### src/rtl/byteop_arb_pkg.sv
// Shared bitmanip constants: byte-op select encodings and requester ids.
// Imported by the byte-op datapath, the grant picker and the arbiter top.
package byteop_arb_pkg;

   localparam logic BYTESEL_REV8 = 1'b0;
   localparam logic BYTESEL_ORCB = 1'b1;

   localparam logic REQ_INT = 1'b0;
   localparam logic REQ_AUX = 1'b1;

   // Requester id -> one-hot grant vector
   function automatic logic [1:0] id_to_grant(input logic id);
      return (id == REQ_AUX) ? 2'b10 : 2'b01;
   endfunction

endpackage

### src/rtl/byteop.sv
// Bitmanip byte-operation datapath: rev8 (byte reverse) or orc.b (per-byte OR-combine).
// Purely combinational; WIDTH must be a multiple of 8.
module byteop
   import byteop_arb_pkg::*;
#(
   parameter int WIDTH = 32
) (
   input  logic [WIDTH-1:0] a,
   input  logic             sel,
   output logic [WIDTH-1:0] y
);

   localparam int NBYTES = WIDTH / 8;

   logic [WIDTH-1:0] rev;
   logic [WIDTH-1:0] orc;

   always_comb begin
      rev = '0;
      orc = '0;
      for (int i = 0; i < NBYTES; i++) begin
         rev[8*i +: 8] = a[8*(NBYTES-1-i) +: 8];
         orc[8*i +: 8] = {8{|a[8*i +: 8]}};
      end
   end

   assign y = (sel == BYTESEL_ORCB) ? orc : rev;

endmodule

### src/rtl/byteop_arb_pick.sv
// Two-way grant picker producing a one-hot grant.
// BYTEOP_ARB_RR_EN selects round-robin on last grant; otherwise requester 0 has fixed priority.
module byteop_arb_pick
   import byteop_arb_pkg::*;
(
   input  logic       valid0,
   input  logic       valid1,
`ifdef BYTEOP_ARB_RR_EN
   input  logic       last_grant,
`endif
   output logic [1:0] grant
);

   always_comb begin
      grant = 2'b00;
      if (valid0 && valid1) begin
`ifdef BYTEOP_ARB_RR_EN
         // Tie goes to whoever did not win the last accepted op
         grant = id_to_grant(~last_grant);
`else
         grant = id_to_grant(REQ_INT);
`endif
      end else if (valid0) begin
         grant = id_to_grant(REQ_INT);
      end else if (valid1) begin
         grant = id_to_grant(REQ_AUX);
      end
   end

endmodule

### src/rtl/byteop_arb.sv
// Two-requester arbiter with a one-entry registered result stage for the shared byteop unit.
// Define BYTEOP_ARB_RR_EN for round-robin arbitration; default build is fixed priority (req 0).
module byteop_arb
   import byteop_arb_pkg::*;
#(
   parameter int WIDTH = 32
) (
   input  logic             clk,
   input  logic             reset,
   input  logic             Req0Valid,
   output logic             Req0Ready,
   input  logic [WIDTH-1:0] Req0A,
   input  logic             Req0Sel,
   input  logic             Req1Valid,
   output logic             Req1Ready,
   input  logic [WIDTH-1:0] Req1A,
   input  logic             Req1Sel,
   input  logic             Flush,
   output logic             ResultValid,
   input  logic             ResultReady,
   output logic [WIDTH-1:0] Result,
   output logic             ResultId
);

   logic [1:0]       grant;
   logic             can_accept;
   logic             accept;
   logic             grant_id;
   logic             drop;
   logic [WIDTH-1:0] op_a;
   logic             op_sel;
   logic [WIDTH-1:0] op_y;

`ifdef BYTEOP_ARB_RR_EN
   logic last_grant;
`endif

   byteop_arb_pick u_pick (
      .valid0     (Req0Valid),
      .valid1     (Req1Valid),
`ifdef BYTEOP_ARB_RR_EN
      .last_grant (last_grant),
`endif
      .grant      (grant)
   );

   assign can_accept = ~ResultValid | ResultReady;
   assign Req0Ready  = grant[0] & can_accept & ~reset;
   assign Req1Ready  = grant[1] & can_accept & ~reset;
   assign accept     = Req0Ready | Req1Ready;
   assign grant_id   = grant[1] ? REQ_AUX : REQ_INT;

   // A flushed requester-0 op is still handshaken, just never staged
   assign drop = Flush & (grant_id == REQ_INT);

   assign op_a   = grant[1] ? Req1A   : Req0A;
   assign op_sel = grant[1] ? Req1Sel : Req0Sel;

   byteop #(
      .WIDTH (WIDTH)
   ) u_byteop (
      .a   (op_a),
      .sel (op_sel),
      .y   (op_y)
   );

   always_ff @(posedge clk or posedge reset) begin
      if (reset) begin
         ResultValid <= 1'b0;
         Result      <= '0;
         ResultId    <= REQ_INT;
      end else if (accept && !drop) begin
         ResultValid <= 1'b1;
         Result      <= op_y;
         ResultId    <= grant_id;
      end else if (ResultReady || (Flush && ResultId == REQ_INT)) begin
         ResultValid <= 1'b0;
      end
   end

`ifdef BYTEOP_ARB_RR_EN
   always_ff @(posedge clk or posedge reset) begin
      if (reset) begin
         last_grant <= REQ_AUX;
      end else if (accept) begin
         last_grant <= grant_id;
      end
   end
`endif

endmodule

### config.mk
export PLATFORM = ihp-sg13g2
export DESIGN_NAME = byteop_arb
export DESIGN_NICKNAME = d
export VERILOG_FILES = /design/src/rtl/byteop_arb_pkg.sv /design/src/rtl/byteop.sv /design/src/rtl/byteop_arb_pick.sv /design/src/rtl/byteop_arb.sv
export SDC_FILE = /design/constraint.sdc
export NUM_CORES = 1
export LEC_CHECK = 0
export ABC_AREA = 1
export BUFFER_PORTS_ARGS = -buffer_cell sg13g2_buf_2
export CAP_MARGIN = 20
export CORE_ASPECT_RATIO = 2
export CORE_MARGIN = 20
export CORE_UTILIZATION = 33
export DETAILED_ROUTE_END_ITERATION = 8
export PLACE_DENSITY = 0.58
export SYNTH_ARGS = -nofsm -noshare
export SYNTH_HDL_FRONTEND = slang
export SYNTH_HIERARCHICAL = 1
export SYNTH_SLANG_ARGS = --single-unit
### constraint.sdc
create_clock -name clk -period 3 [get_ports clk]
set_clock_uncertainty 0.15 [all_clocks]
set_input_delay 0.45 -clock clk [delete_from_list [all_inputs] [get_ports clk]]
set_output_delay 0.45 -clock clk [all_outputs]
set_load 0.1 [all_outputs]
### ihp-sg13g2_excerpts/config.mk
# Some lines of ihp-sg13g2/config.mk
# A value set with ?= is a default, which the design's own settings replace.
export DONT_USE_CELLS += \
sg13g2_lgcp_1 \
sg13g2_sighold \
sg13g2_slgcp_1 \
sg13g2_dfrbp_2
export CORE_MARGIN ?= 17.5
export PLACE_DENSITY ?= 0.65
export MIN_ROUTING_LAYER    ?= Metal2
export MAX_ROUTING_LAYER    ?= Metal5
### ihp-sg13g2_excerpts/tech.lef
# Some lines of ihp-sg13g2/lef/sg13g2_tech.lef
LAYER Metal1
  TYPE ROUTING ;
  DIRECTION HORIZONTAL ;
  PITCH 0.42 ;
  WIDTH 0.16 ;
END Metal1
LAYER Metal2
  TYPE ROUTING ;
  DIRECTION VERTICAL ;
  PITCH 0.48 ;
  WIDTH 0.20 ;
END Metal2
LAYER Metal3
  TYPE ROUTING ;
  DIRECTION HORIZONTAL ;
  PITCH 0.42 ;
  WIDTH 0.20 ;
END Metal3
LAYER Metal4
  TYPE ROUTING ;
  DIRECTION VERTICAL ;
  PITCH 0.48 ;
  WIDTH 0.20 ;
END Metal4
LAYER Metal5
  TYPE ROUTING ;
  DIRECTION HORIZONTAL ;
  PITCH 0.42 ;
  WIDTH 0.20 ;
END Metal5
# Some lines of ihp-sg13g2/lef/sg13g2_stdcell.lef
SITE CoreSite
  CLASS CORE ;
  SIZE 0.48 BY 3.78 ;
END CoreSite
### ihp-sg13g2_excerpts/setRC.tcl
# Some lines of ihp-sg13g2/setRC.tcl
# kohm/um and pF/um, for estimates until the routed wires are extracted.
set_layer_rc -layer Metal2 -resistance 2.53519E-03 -capacitance 1.69121E-04
set_layer_rc -layer Metal3 -resistance 1.54329E-03 -capacitance 1.82832E-04
set_layer_rc -layer Metal4 -resistance 6.31424E-04 -capacitance 1.66454E-04
set_layer_rc -layer Metal5 -resistance 6.84051E-04 -capacitance 8.57431E-05
set_wire_rc -signal -resistance 2.07259E-03 -capacitance 1.73072E-04
set_wire_rc -clock -resistance 2.48603E-03 -capacitance 1.44812E-04
### ihp-sg13g2_excerpts/cells.lib
/* Excerpt of the cell library that the flow read, with its values unchanged. It holds, for a
   selection of cell families, the type with the most instances after synthesis (run 1). It also
   covers part of the worst setup path after synthesis (run 1). Some of that path's arcs have their
   delay table, with only the index points near the path's slews and loads. Where several tables fit
   an arc's edges, the slowest sets its delay; tables that set no delay on this path are left out.
   Further tables are examples, with their first few index points only. Other cells, attributes and
   tables are omitted. */
/* ihp-sg13g2/lib/sg13g2_stdcell_typ_1p20V_25C.lib */
library (sg13g2_stdcell_typ_1p20V_25C) {
  delay_model : table_lookup;
  capacitive_load_unit (1,pf);
  leakage_power_unit : "1pW";
  time_unit : "1ns";
  voltage_unit : "1V";
  input_threshold_pct_fall : 50;
  input_threshold_pct_rise : 50;
  nom_temperature : 25;
  nom_voltage : 1.2;
  output_threshold_pct_fall : 50;
  output_threshold_pct_rise : 50;
  slew_lower_threshold_pct_fall : 20;
  slew_lower_threshold_pct_rise : 20;
  slew_upper_threshold_pct_fall : 80;
  slew_upper_threshold_pct_rise : 80;
  operating_conditions (sg13g2_stdcell_typ_1p20V_25C) {
    process : 1;
    temperature : 25;
    voltage : 1.2;
  }
  lu_table_template (TIMING_DELAY_7x7ds1) {
    variable_1 : input_net_transition;
    variable_2 : total_output_net_capacitance;
  }
  power_lut_template (passive_POWER_7x1ds1) {
    variable_1 : input_transition_time;
  }
  cell (sg13g2_buf_1) {
    area : 7.2576;
    cell_leakage_power : 110.317;
    pin (X) {
      direction : "output";
      function : "A";
    }
    pin (A) {
      direction : "input";
      capacitance : 0.00226339;
      rise_capacitance : 0.00229273;
      fall_capacitance : 0.00223405;
    }
  }
  cell (sg13g2_buf_8) {
    area : 23.5872;
    pin (X) {
      direction : "output";
      function : "A";
      timing () {
        related_pin : "A";
        timing_sense : positive_unate;
        timing_type : combinational;
        cell_rise (TIMING_DELAY_7x7ds1) {
          index_1 ("0.0186, 0.0966");
          index_2 ("0.001, 0.1872");
          values ( \
            "0.0558704, 0.128711", \
            "0.0936785, 0.167695" \
          );
        }
      }
    }
    pin (A) {
      direction : "input";
      capacitance : 0.00856578;
      rise_capacitance : 0.00870885;
      fall_capacitance : 0.00842272;
    }
  }
  cell (sg13g2_dfrbpq_1) {
    area : 48.9888;
    cell_leakage_power : 510.516;
    pin (Q) {
      direction : "output";
      function : "IQ";
    }
    pin (CLK) {
      direction : "input";
      capacitance : 0.00276968;
      rise_capacitance : 0.00296935;
      fall_capacitance : 0.00253673;
      internal_power () {
        rise_power (passive_POWER_7x1ds1) {
          index_1 ("0.0186, 0.0966");
          values ( \
            "0.0110468, 0.0106605" \
          );
        }
      }
    }
    pin (D) {
      direction : "input";
      capacitance : 0.00141962;
      rise_capacitance : 0.00140953;
      fall_capacitance : 0.00142972;
    }
    pin (RESET_B) {
      direction : "input";
      capacitance : 0.00508666;
      rise_capacitance : 0.00509659;
      fall_capacitance : 0.00507838;
    }
    ff (IQ,IQN) {
      clear : "RESET_B'";
      clocked_on : "CLK";
      next_state : "D";
    }
  }
  cell (sg13g2_inv_1) {
    area : 5.4432;
    cell_leakage_power : 63.0032;
    pin (Y) {
      direction : "output";
      function : "!(A)";
    }
    pin (A) {
      direction : "input";
      capacitance : 0.00286745;
      rise_capacitance : 0.0029192;
      fall_capacitance : 0.00281571;
    }
  }
  cell (sg13g2_inv_4) {
    area : 10.8864;
    pin (Y) {
      direction : "output";
      function : "!(A)";
      timing () {
        related_pin : "A";
        timing_sense : negative_unate;
        timing_type : combinational;
        cell_rise (TIMING_DELAY_7x7ds1) {
          index_1 ("0.0186, 0.0966, 0.174");
          index_2 ("0.001, 0.0936, 0.156");
          values ( \
            "0.01671, 0.0844096, 0.127816", \
            "0.031066, 0.126824, 0.17191", \
            "0.0379709, 0.16034, 0.210845" \
          );
        }
      }
    }
    pin (A) {
      direction : "input";
      capacitance : 0.0112211;
      rise_capacitance : 0.0114223;
      fall_capacitance : 0.0110198;
    }
  }
  cell (sg13g2_mux2_1) {
    area : 18.144;
    cell_leakage_power : 246.339;
    pin (X) {
      direction : "output";
      function : "(!S*A0)+(S*A1)";
      timing () {
        related_pin : "S";
        timing_sense : negative_unate;
        timing_type : combinational;
        when : "(A0 * !A1)";
        cell_fall (TIMING_DELAY_7x7ds1) {
          index_1 ("0.0966, 0.174, 0.3294");
          index_2 ("0.001, 0.0234");
          values ( \
            "0.171992, 0.237997", \
            "0.193266, 0.259153", \
            "0.223782, 0.289763" \
          );
        }
      }
    }
    pin (A0) {
      direction : "input";
      capacitance : 0.00278055;
      rise_capacitance : 0.00282301;
      fall_capacitance : 0.00273808;
    }
    pin (A1) {
      direction : "input";
      capacitance : 0.00288461;
      rise_capacitance : 0.0029269;
      fall_capacitance : 0.00284232;
    }
    pin (S) {
      direction : "input";
      capacitance : 0.00505031;
      rise_capacitance : 0.00509659;
      fall_capacitance : 0.00500403;
    }
  }
  cell (sg13g2_nand2_1) {
    area : 7.2576;
    cell_leakage_power : 81.2456;
    pin (Y) {
      direction : "output";
      function : "!(A*B)";
    }
    pin (A) {
      direction : "input";
      capacitance : 0.00288593;
      rise_capacitance : 0.00292764;
      fall_capacitance : 0.00284422;
    }
    pin (B) {
      direction : "input";
      capacitance : 0.00297812;
      rise_capacitance : 0.00309603;
      fall_capacitance : 0.0028602;
    }
  }
  cell (sg13g2_nand3_1) {
    area : 9.072;
    pin (Y) {
      direction : "output";
      function : "!(A*B*C)";
      timing () {
        related_pin : "B";
        timing_sense : negative_unate;
        timing_type : combinational;
        cell_rise (TIMING_DELAY_7x7ds1) {
          index_1 ("0.0186, 0.0966");
          index_2 ("0.001, 0.0234, 0.039");
          values ( \
            "0.0295372, 0.0930953, 0.136422", \
            "0.057047, 0.136423, 0.18092" \
          );
        }
      }
    }
    pin (A) {
      direction : "input";
      capacitance : 0.00287977;
      rise_capacitance : 0.00291574;
      fall_capacitance : 0.0028438;
    }
    pin (B) {
      direction : "input";
      capacitance : 0.00300949;
      rise_capacitance : 0.00311491;
      fall_capacitance : 0.00290407;
    }
    pin (C) {
      direction : "input";
      capacitance : 0.00297917;
      rise_capacitance : 0.00310025;
      fall_capacitance : 0.00285809;
    }
  }
  cell (sg13g2_nor2_2) {
    area : 10.8864;
    pin (Y) {
      direction : "output";
      function : "!(A+B)";
      timing () {
        related_pin : "B";
        timing_sense : negative_unate;
        timing_type : combinational;
        cell_rise (TIMING_DELAY_7x7ds1) {
          index_1 ("0.0186, 0.0966, 0.174");
          index_2 ("0.001, 0.0234, 0.039");
          values ( \
            "0.0310609, 0.0993172, 0.144975", \
            "0.0515849, 0.133242, 0.179925", \
            "0.062146, 0.161613, 0.212425" \
          );
        }
      }
    }
    pin (A) {
      direction : "input";
      capacitance : 0.00580332;
      rise_capacitance : 0.0057576;
      fall_capacitance : 0.00584904;
    }
    pin (B) {
      direction : "input";
      capacitance : 0.00560432;
      rise_capacitance : 0.00575112;
      fall_capacitance : 0.00545751;
    }
  }
}
* Use of the excerpt's cells after synthesis (run 1)
** Instances and area
- nand2_1 :: count 148, area of all instances 1074.1 um^2
- dfrbpq_1 :: count 34, area of all instances 1665.6 um^2
- mux2_1 :: count 33, area of all instances 598.8 um^2
- nand3_1 :: count 32, area of all instances 290.3 um^2
- inv_1 :: count 28, area of all instances 152.4 um^2
- buf_1 :: count 9, area of all instances 65.3 um^2
- nor2_2 :: count 2, area of all instances 21.8 um^2
- buf_8 :: count 1, area of all instances 23.6 um^2
- inv_4 :: count 1, area of all instances 10.9 um^2
- types not in the excerpt (8) :: count 37, area of all instances 337.5 um^2
- all cells :: count 325, area of all instances 4240.3 um^2

* Slew, load and delay along the worst setup path after synthesis (run 1)
OpenSTA, ideal clock, no wires.
** Start of the path
- Path kind :: input -> register
- Input arrival :: 0.4500 ns
** Arcs
- inv_2 :: timing arc A->Y, edge in and out rise->fall, input slew 0.0000 ns, load 0.0055 pF, cell delay 0.0179 ns
- nor2_2 :: timing arc B->Y, edge in and out fall->rise, input slew 0.0116 ns, load 0.0087 pF, cell delay 0.0523 ns
- buf_8 :: timing arc A->X, edge in and out rise->rise, input slew 0.0524 ns, load 0.0251 pF, cell delay 0.0817 ns
- buf_1 :: timing arc A->X, edge in and out rise->rise, input slew 0.0275 ns, load 0.0510 pF, cell delay 0.1961 ns
- mux2_1 :: timing arc S->X, edge in and out rise->fall, input slew 0.2149 ns, load 0.0139 pF, cell delay 0.2392 ns
- inv_4 :: timing arc A->Y, edge in and out fall->rise, input slew 0.0654 ns, load 0.0029 pF, cell delay 0.0271 ns
- nand2_1 :: timing arc A->Y, edge in and out rise->fall, input slew 0.0196 ns, load 0.0031 pF, cell delay 0.0391 ns
- nor2_1 :: timing arc A->Y, edge in and out fall->rise, input slew 0.0304 ns, load 0.0031 pF, cell delay 0.0579 ns
- nand2_1 :: timing arc B->Y, edge in and out rise->fall, input slew 0.0465 ns, load 0.0055 pF, cell delay 0.0634 ns
- nand2_2 :: timing arc A->Y, edge in and out fall->rise, input slew 0.0480 ns, load 0.0262 pF, cell delay 0.0688 ns
- nand2_1 :: timing arc A->Y, edge in and out rise->fall, input slew 0.0790 ns, load 0.0029 pF, cell delay 0.0570 ns
- nand3_1 :: timing arc B->Y, edge in and out fall->rise, input slew 0.0406 ns, load 0.0031 pF, cell delay 0.0437 ns
- nand2_1 :: timing arc B->Y, edge in and out rise->fall, input slew 0.0476 ns, load 0.0014 pF, cell delay 0.0461 ns
** At the end point
- Arrival :: 1.4404 ns
- Required time :: 2.7279 ns
- Setup slack :: 1.2874 ns

==> results of run 1 <==
-- cell families after synthesis --
kind of cell	after synthesis
DFF	34
and+or+nand+nor	204
AOI/OAI and AO/OA	1
muxes	33
buffers and inverters	53
-- cell usage in the layout, fill, tap and decap left out, drive strengths merged --
cell type,Yosys,layout
inv,36,42
buf,17,142
nand2b,4,4
mux2,33,33
nor2b,1,1
nand2,156,156
nor2,11,11
o21ai,1,1
dfrbpq,34,34
nand3,32,32
-- metal layers --
| layer | wire, µm | vias up | global-route usage (%) |
|---|---|---|---|
| Metal1 | - | 1282 | - |
| Metal2 | 5543 | 973 | 15.50 |
| Metal3 | 4609 | 32 | 9.301 |
| Metal4 | 172 | 4 | 0 |
| Metal5 | 4 | - | 0 |
-- layout make-up --
class,count,area (µm²),share of cell area [%]
sequential,34,1666,30.42
inverter,36,214.1,3.910
clock inverter,6,32.66,0.5964
clock buffer,9,212.3,3.877
timing repair buffer,133,1159,21.17
multi-input combinational,238,2192,40.03
-- power by group through the flow --
stage | Sequential [W] | Combinational [W] | Clock (W)
6_report | 0.000776 | 0.000649 | 0.000354
5_1_grt | 0.000784 | 0.000688 | 0.000376
4_1_cts | 0.000777 | 0.000658 | 0.000358
3_5_place_dp | 0.000780 | 0.000657 | 0
3_3_place_gp | 0.000779 | 0.000655 | 0
2_1_floorplan | 0.00113 | 0.000152 | 0
-- worst max path at each step --
stage / startpoint / endpoint / slack [ns] / cells past startpoint
CTS: Req1Valid / Result[4] / 0.99 / 14
global route: Req1Valid / Result[4] / 0.85 / 14
detailed placement: Req1Valid / Result[5] / 0.81 / 14
finish: Req1Valid / Result[4] / 1.01 / 14
global placement: Req1Valid / Result[4] / 0.86 / 14
floorplan: Req1Valid / Result[0] / 1.29 / 13
-- sequential cells by signal, indices dropped and copies added, names as in the netlist --
| register | count |
|---|---|
| Result | 32 |
| ResultId | 1 |
| ResultValid | 1 |
-- worst min-delay path: cells and delay by family, from the launching register on --
kind	cells	cell delay, ns
AND/OR/NAND/NOR	2	0.08
flip-flops	1	0.17
-- metrics by stage --
stage / setup WS [ns] / hold WS (ns) / utilization (%) / instances / power (W)
finish: 1.008 / 0.1313 / 44.34 / 456 / 0.001779
global route: 0.8461 / 0.1452 / 44.34 / 456 / 0.001847
CTS: 0.9912 / 0.1352 / 44.34 / 456 / 0.001793
detailed placement: 0.8127 / 0.1278 / 42.36 / 441 / 0.001438
global placement: 0.8579 / 0.1236 / 42.36 / 441 / 0.001434
floorplan: 1.287 / 0.3936 / - / 325 / 0.001278
==> results_dict.tcl, run 1 <==
set metrics [dict create \
    max-vdd-ir-drop_uv 1718 \
    final.setup.tns_ns 0 \
    grt_max_degree 9 \
    synth-compound-area-share_pct 0.2139 \
    clk_latency_ns 0.17 \
    wl_per_cell_um 22.65 \
    root_buffer "buf_8" \
    critPathMaxFanout 8 \
    core_mm2 0.01235 \
    cts_tree "built" \
    io_pins 108 \
    clock_path_buffers 2 \
    n_fill_cell 803 \
    min_path_type "register to register" \
    status "finished, final reports clean" \
    setup_viol 0 \
    ys_warn_count 5 \
    required_ns 2.90 \
    p_clk_share_pct 19.9 \
    synth_cell_types 17 \
    hold_end "Result[13]" \
    worstMarginPinSlew_ns 0.2336 \
    dieArea_mm2 0.02407 \
    period_needed_ns 1.992 \
    fin_nets 524 \
    cpMaxStageDelayCell "buf_1" \
    yosysTopAreaCellShare_pct 39.28 \
    cp.arrival_ns 1.89 \
    critPathKind "primary input to register" \
    p_per_area_mw_per_mm2 324.9 \
    drt-total-wl_um 10330 \
    synth_nets 397 \
    firstDrtPassIters 4 \
    reg2reg_slack_ns 1.48 \
    crit_chain "buf_2 -> inv_2 -> nor2_2 -> buf_1 -> buf_1 -> mux2_1 -> inv_4 -> nand2_1 -> nor2_1 -> nand2_1 -> nand2_2 -> nand2_1 -> nand3_1 -> nand2_1" \
    vias_per_cell 5.024 \
    numCtsBuffers 9 \
    synthFlopType "dfrbpq_1" \
    power_frac_seq_pct 43.6 \
    cpPeakStageDelay_ns 0.25 \
    clock_sinks 34 \
    grt_pass1_wl_um 15520 \
    synth_comb_area_leader "simple AND/OR/NAND/NOR gates" \
    grt_overflow 0 \
    rows 41 \
    grt_pass1_vias 2392 \
    synthCells 325 \
    vias 2291 \
    synth_area_leader_cell "dfrbpq_1" \
    post_cts_resized 0 \
    start_util_pct 34.34 \
    syn_avg_cell_area_um2 13.05 \
    antenna_found_initial 0 \
    place_area_mm2 0.005231 \
    path_common_cell "nand2_1" \
    synthSimpleGateAreaFrac_pct 37.36 \
    cts_max_level 3 \
    ant_nets 0 \
    drive_above_1_share_pct 29.39 \
    relSlewSlack_pct 90.68 \
    hpwlAfterDp_um 8998 \
    clk_pin_slew_ns 0.03 \
    switching_share_pct 37.00 \
    intPower_w 0.001120 \
    min_from "Result[13]" \
    r2r_end "Result[19]" \
    yosysMostFrequentCell "nand2_1" \
    rr_startpoint "ResultValid" \
    rsz0062_at_grt "no" \
    cts_setup_buffers 0 \
    die_w_um 120.2 \
    hold_viol_final 0 \
    critPathCaptureType "register" \
    drtIter0Drc 80 \
    place_congestion 0.5505 \
    hold_depth 2 \
    drv_fanout 0 \
    synthTopCellsByCount "nand2_1, dfrbpq_1, mux2_1" \
    start_kind "primary input" \
    synth.area.top_cells "dfrbpq_1, nand2_1, mux2_1" \
    comb_power_share_pct 36.5 \
    power_leakage_nw 454.6 \
    track_usage_pct 6.021 \
    die_height_um 200.3 \
    antenna_cells 0 \
    netSwitchingPower_w 0.0006581 \
    postCtsHoldBufs 0 \
    n_tap_cell 0 \
    critPathTopFamily "simple AND/OR/NAND/NOR gates" \
    maxCapViolCount 0 \
    min_period_over_period_pct 66.39 \
    ys_seq_area_share_pct 39.28 \
    post-route-cell-area_mm2 0.005476 \
    synth_seq_cells 34 \
    area_delta_synth_final_pct 29.14 \
    drc 0 \
    synth_xor_area_share_pct 0 \
    numPortBuffers 107 \
    crit_buf_inv 5 \
    drv_slew 0 \
    muxShareOfSynthArea_pct 14.12 \
    reg2reg_depth 9 \
    syn_area_mm2 0.004240 \
    max_freq_mhz 502.1 \
]
Power figures use the tool's default switching activity.
==> inputs of run 2 (changes only) <==
- PLACE_DENSITY: 0.58 -> 0.6
- clock period: 3 -> 1.7 ns (I/O delays scaled with it)
==> run 2 against run 1 <==
Net effect: register-to-register slack got worse by 0.97 ns; hold slack improved by 0.0018 ns; largest power group unchanged; flip-flop and latch count did not move; sequential power rose by 77%; via count rose by 1.1%; combinational power rose by 79%.
==> results_dict.tcl, run 2 (synthesized netlist as in run 1, its figures left out) <==
set metrics [dict create \
    vias_per_cell 4.959 \
    min_path_type "register to register" \
    die_w_um 120.2 \
    post-place-ws_ns 0.09255 \
    final_common_cell "nand2_1" \
    ant_nets 0 \
    critPathCaptureType "register" \
    postCtsHoldBufs 0 \
    start_kind "primary input" \
    status "finished, final reports clean" \
    max_freq_mhz 706.7 \
    clk_pin_slew_ns 0.03 \
    layout_common_cells "nand2_1, buf_2, dfrbpq_1, inv_1, mux2_1" \
    critPathKind "primary input to register" \
    drv_fanout 0 \
    drtIter0Drc 93 \
    drc 0 \
    wl_metal3_um 4360 \
    p_per_area_mw_per_mm2 558.6 \
    largest_register "Result" \
    n_tap_cell 0 \
    fin_nets 535 \
    cp.arrival_ns 1.32 \
    start_util_pct 34.34 \
    fin_ws_ns 0.2849 \
    antenna_cells 0 \
    cts_setup_buffers 0 \
    clock_path_buffers 2 \
    topRoutingLayerUsed "Metal4" \
    numPortBuffers 107 \
    fin_util_pct 45.68 \
    cts_tree "built" \
    endpoint "Result[7]" \
    core_mm2 0.01235 \
    drt-total-wl_um 10310 \
    post_cts_resized 0 \
    drive_above_1_share_pct 30.19 \
    largest_reg_flops 32 \
    clk_latency_ns 0.17 \
    wl_per_cell_um 22.07 \
    setup_viol 0 \
    rsz0062_at_grt "no" \
    antenna_found_initial 0 \
    wl_metal4_um 107 \
    io_pins 108 \
    max-vdd-ir-drop_uv 3306 \
    area_delta_synth_final_pct 33.03 \
    power_leakage_nw 441.7 \
    hold_viol_final 0 \
    top_regs "Result: 32 flops, ResultId: 1 flops, ResultValid: 1 flops" \
    root_buffer "buf_8" \
    clock_sinks 34 \
    track_usage_pct 6.158 \
    final.setup.tns_ns 0 \
    numCtsBuffers 9 \
    n_fill_cell 824 \
    placedCellCount 452 \
    fin_cells 467 \
    period_needed_ns 1.415 \
    relSlewSlack_pct 90.67 \
    critPathMaxFanout 8 \
    firstDrtPassIters 4 \
    place_congestion 0.5779 \
    hold-worst-slack_ns 0.1332 \
    worstMarginPinSlew_ns 0.2339 \
    required_ns 1.60 \
    dieArea_mm2 0.02407 \
    die_height_um 200.3 \
    wl_metal2_um 5842 \
    grt_pass1_wl_um 15760 \
    critical_path.startpoint "Req1Valid" \
    cts_max_level 3 \
    min_period_over_period_pct 83.24 \
    drv_slew 0 \
    grt_overflow 0 \
    regArea_mm2 0.001666 \
    vias 2316 \
    rr_startpoint "ResultValid" \
    maxCapViolCount 0 \
    reg2reg_slack_ns 0.51 \
    multi_input_area_mm2 0.002192 \
    rows 41 \
    r2r_end "Result[3]" \
    grt_pass1_vias 2524 \
    reg2reg_depth 7 \
    hpwlAfterDp_um 9028 \
    grt_max_degree 9 \
]
-- run 2: cell count changes in the layout (fill, tap and decap cells not counted), sizes merged --
cell,before,now
buf,142,153
-- run 2: report_power, final --
group	switching [W]	internal, W
Clock	0.000226	0.000398
Combinational	0.000873	0.000284
Sequential	0.0000584	0.00131
-- run 2: per-stage QoR --
stage	instance area (µm²)	total power (W)
after global routing	5641	0.003289
after floorplan	4240	0.002255
final	5641	0.003151
after detailed placement	5396	0.002550
after global placement	5396	0.002539
after CTS	5641	0.003180
-- run 2: layout make-up --
| class | count | share of cell area (%) |
|---|---|---|
| Clock inverter | 6 | 0.5790 |
| Clock buffer | 9 | 3.763 |
| Timing Repair Buffer | 144 | 23.48 |
| Multi-Input combinational cell | 238 | 38.86 |
| Inverter | 36 | 3.795 |
| Sequential cell | 34 | 29.53 |
-- run 2: critical path, cell delays in order --
cell	delay [ns]
buf_2	0.06
inv_2	0.03
nor2_2	0.07
buf_2	0.11
buf_1	0.11
mux2_1	0.19
inv_2	0.03
nand2_1	0.05
nor2_1	0.06
nand2_1	0.07
nand2_2	0.09
nand2_1	0.07
nand3_1	0.05
nand2_1	0.06
-- run 2: how the worst min path moves through the flow --
stage	start	to	slack, ns	depth (start not counted)
2_1_floorplan	reset	ResultId	0.24	3
3_3_place_gp	Result[16]	Result[16]	0.13	2
3_5_place_dp	Result[11]	Result[11]	0.13	2
4_1_cts	Result[11]	Result[11]	0.14	2
5_1_grt	Result[11]	Result[11]	0.15	2
6_report	Result[2]	Result[2]	0.13	2
-- run 2: per-layer routing --
metal,vias up,GRT usage [%]
Metal5,-,0
Metal4,0,0
Metal3,16,9.044
Metal2,989,16.48
Metal1,1311,-
==> inputs of run 3 (changes only) <==
- PLACE_DENSITY: 0.6 -> 0.58
- clock period: 1.7 -> 1.4 ns (I/O delays scaled with it)
==> run 3 against run 2 <==
Net effect: via count increased by 4.7%; register-to-register slack got worse by 0.16 ns; sequential share of layout area decreased by 2.0 points; critical endpoint is now Result[1]; highest routed layer is now Metal5; largest power group unchanged.
==> results_dict.tcl, run 3 (synthesized netlist as in run 1, its figures left out) <==
set metrics [dict create \
    numPortBuffers 107 \
    area_delta_synth_final_pct 42.62 \
    place_area_mm2 0.005761 \
    wl_metal3_um 4354 \
    regArea_mm2 0.001666 \
    n_fill_cell 811 \
    wl_per_cell_um 22.04 \
    dieArea_mm2 0.02407 \
    maxCapViolCount 0 \
    placedCellCount 484 \
    rr_startpoint "ResultValid" \
    final_common_cell "nand2_1" \
    clock_sinks 34 \
    hpwlAfterDp_um 9509 \
    setup_viol 0 \
    grt_max_degree 9 \
    max-vdd-ir-drop_uv 6289 \
    cp.arrival_ns 1.26 \
    ant_nets 0 \
    clk_pin_slew_ns 0.03 \
    wl_metal4_um 136 \
    cts_max_level 3 \
    status "finished, final reports clean" \
    fin_ws_ns 0.04724 \
    required_ns 1.31 \
    drtIter0Drc 76 \
    post-route-cell-area_mm2 0.006047 \
    track_usage_pct 6.559 \
    relSlewSlack_pct 90.25 \
    drc 0 \
    vias 2424 \
    max_freq_mhz 739.2 \
    fin_cells 500 \
    critPathCaptureType "register" \
    grt_pass1_vias 2505 \
    root_buffer "buf_8" \
    wl_metal2_um 6525 \
    power_leakage_nw 421.2 \
    antenna_cells 0 \
    min_period_over_period_pct 96.63 \
    hold_viol_final 0 \
    clk_latency_ns 0.17 \
    worstMarginPinSlew_ns 0.2445 \
    numCtsBuffers 9 \
    fin_nets 568 \
    rows 41 \
    min_path_type "register to register" \
    core_mm2 0.01235 \
    drt-total-wl_um 11020 \
    place_congestion 0.5540 \
    drv_fanout 0 \
    start_util_pct 34.34 \
    die_height_um 200.3 \
    grt_overflow 0 \
    io_pins 108 \
    top_regs "Result: 32 flops, ResultId: 1 flops, ResultValid: 1 flops" \
    start_kind "primary input" \
    multi_input_area_mm2 0.002217 \
    drive_above_1_share_pct 32.80 \
    layout_common_cells "nand2_1, buf_2, buf_1, dfrbpq_1" \
    die_w_um 120.2 \
    drv_slew 0 \
    critPathKind "primary input to register" \
    p_per_area_mw_per_mm2 645.1 \
    grt_pass1_wl_um 16710 \
    finalPower_w 0.003901 \
    critPathMaxFanout 8 \
    critical_path.startpoint "Req0Valid" \
    cts_tree "built" \
    firstDrtPassIters 4 \
    postCtsHoldBufs 0 \
    rsz0062_at_grt "yes" \
    vias_per_cell 4.848 \
    period_needed_ns 1.353 \
    antenna_found_initial 0 \
    largest_reg_flops 32 \
    n_tap_cell 0 \
    largest_register "Result" \
    hold-worst-slack_ns 0.1327 \
    clock_path_buffers 2 \
    min_from "Result[20]" \
    post-place-ws_ns -0.1402 \
]
## run 3: changes by cell type in the layout (fill, tap and decap cells not counted), sizes merged
cell	change
buf	+33
## run 3: path summary, 6_finish.rpt
path                       depth (start not counted)  slack (ns)          to
setup / recovery                                  13        0.05   Result[1]
max in group asynchronous                          3        0.54  Result[15]
min in group asynchronous                          2        0.25   Result[0]
setup reg to reg                                   7        0.35  Result[14]
hold / removal                                     2        0.13  Result[20]
hold reg to reg                                    2        0.13  Result[20]
## run 3: power by group
| part | internal [W] | switching [W] | total (W) |
|---|---|---|---|
| Sequential | 0.00159 | 0.0000680 | 0.00166 |
| Combinational | 0.000390 | 0.00109 | 0.00148 |
| Clock | 0.000484 | 0.000280 | 0.000764 |
## run 3: critical path: stages
cell and delay [ns]:
buf_2 0.07, nor2_2 0.08, buf_8 0.10, buf_8 0.09
mux2_1 0.19, inv_4 0.03, nand2_1 0.06, nor2_1 0.07
nand2_1 0.07, nand2_2 0.11, nand2_1 0.08, nand3_1 0.06
nand2_1 0.05
## run 3: area by class of cell
| cell class | instances | share of cell area (%) |
|---|---|---|
| Clock inverter | 6 | 0.5401 |
| Inverter | 36 | 3.570 |
| Multi-Input combinational cell | 238 | 36.66 |
| Sequential cell | 34 | 27.54 |
| Clock buffer | 9 | 3.510 |
| Timing Repair Buffer | 177 | 28.17 |
## run 3: through the flow
stage,utilization (%),TNS [ns]
floorplan,-,0
global placement,46.65,-2.650
detailed placement,46.65,-3.342
CTS,48.63,0
global route,48.97,-0.04883
finish,48.97,0
## run 3: layer usage
metal / track usage [%] / up-vias / share of wire (%)
Metal5: 0 / - / 0.054
Metal4: 0 / 2 / 1.2
Metal3: 9.074 / 18 / 40
Metal2: 18.28 / 1030 / 59
Metal1: - / 1374 / -
## run 3: what timing repair did
item	in CTS	in global routing
setup buffers	0	1
setup endpoints to repair	0	10
resized for setup	0	10
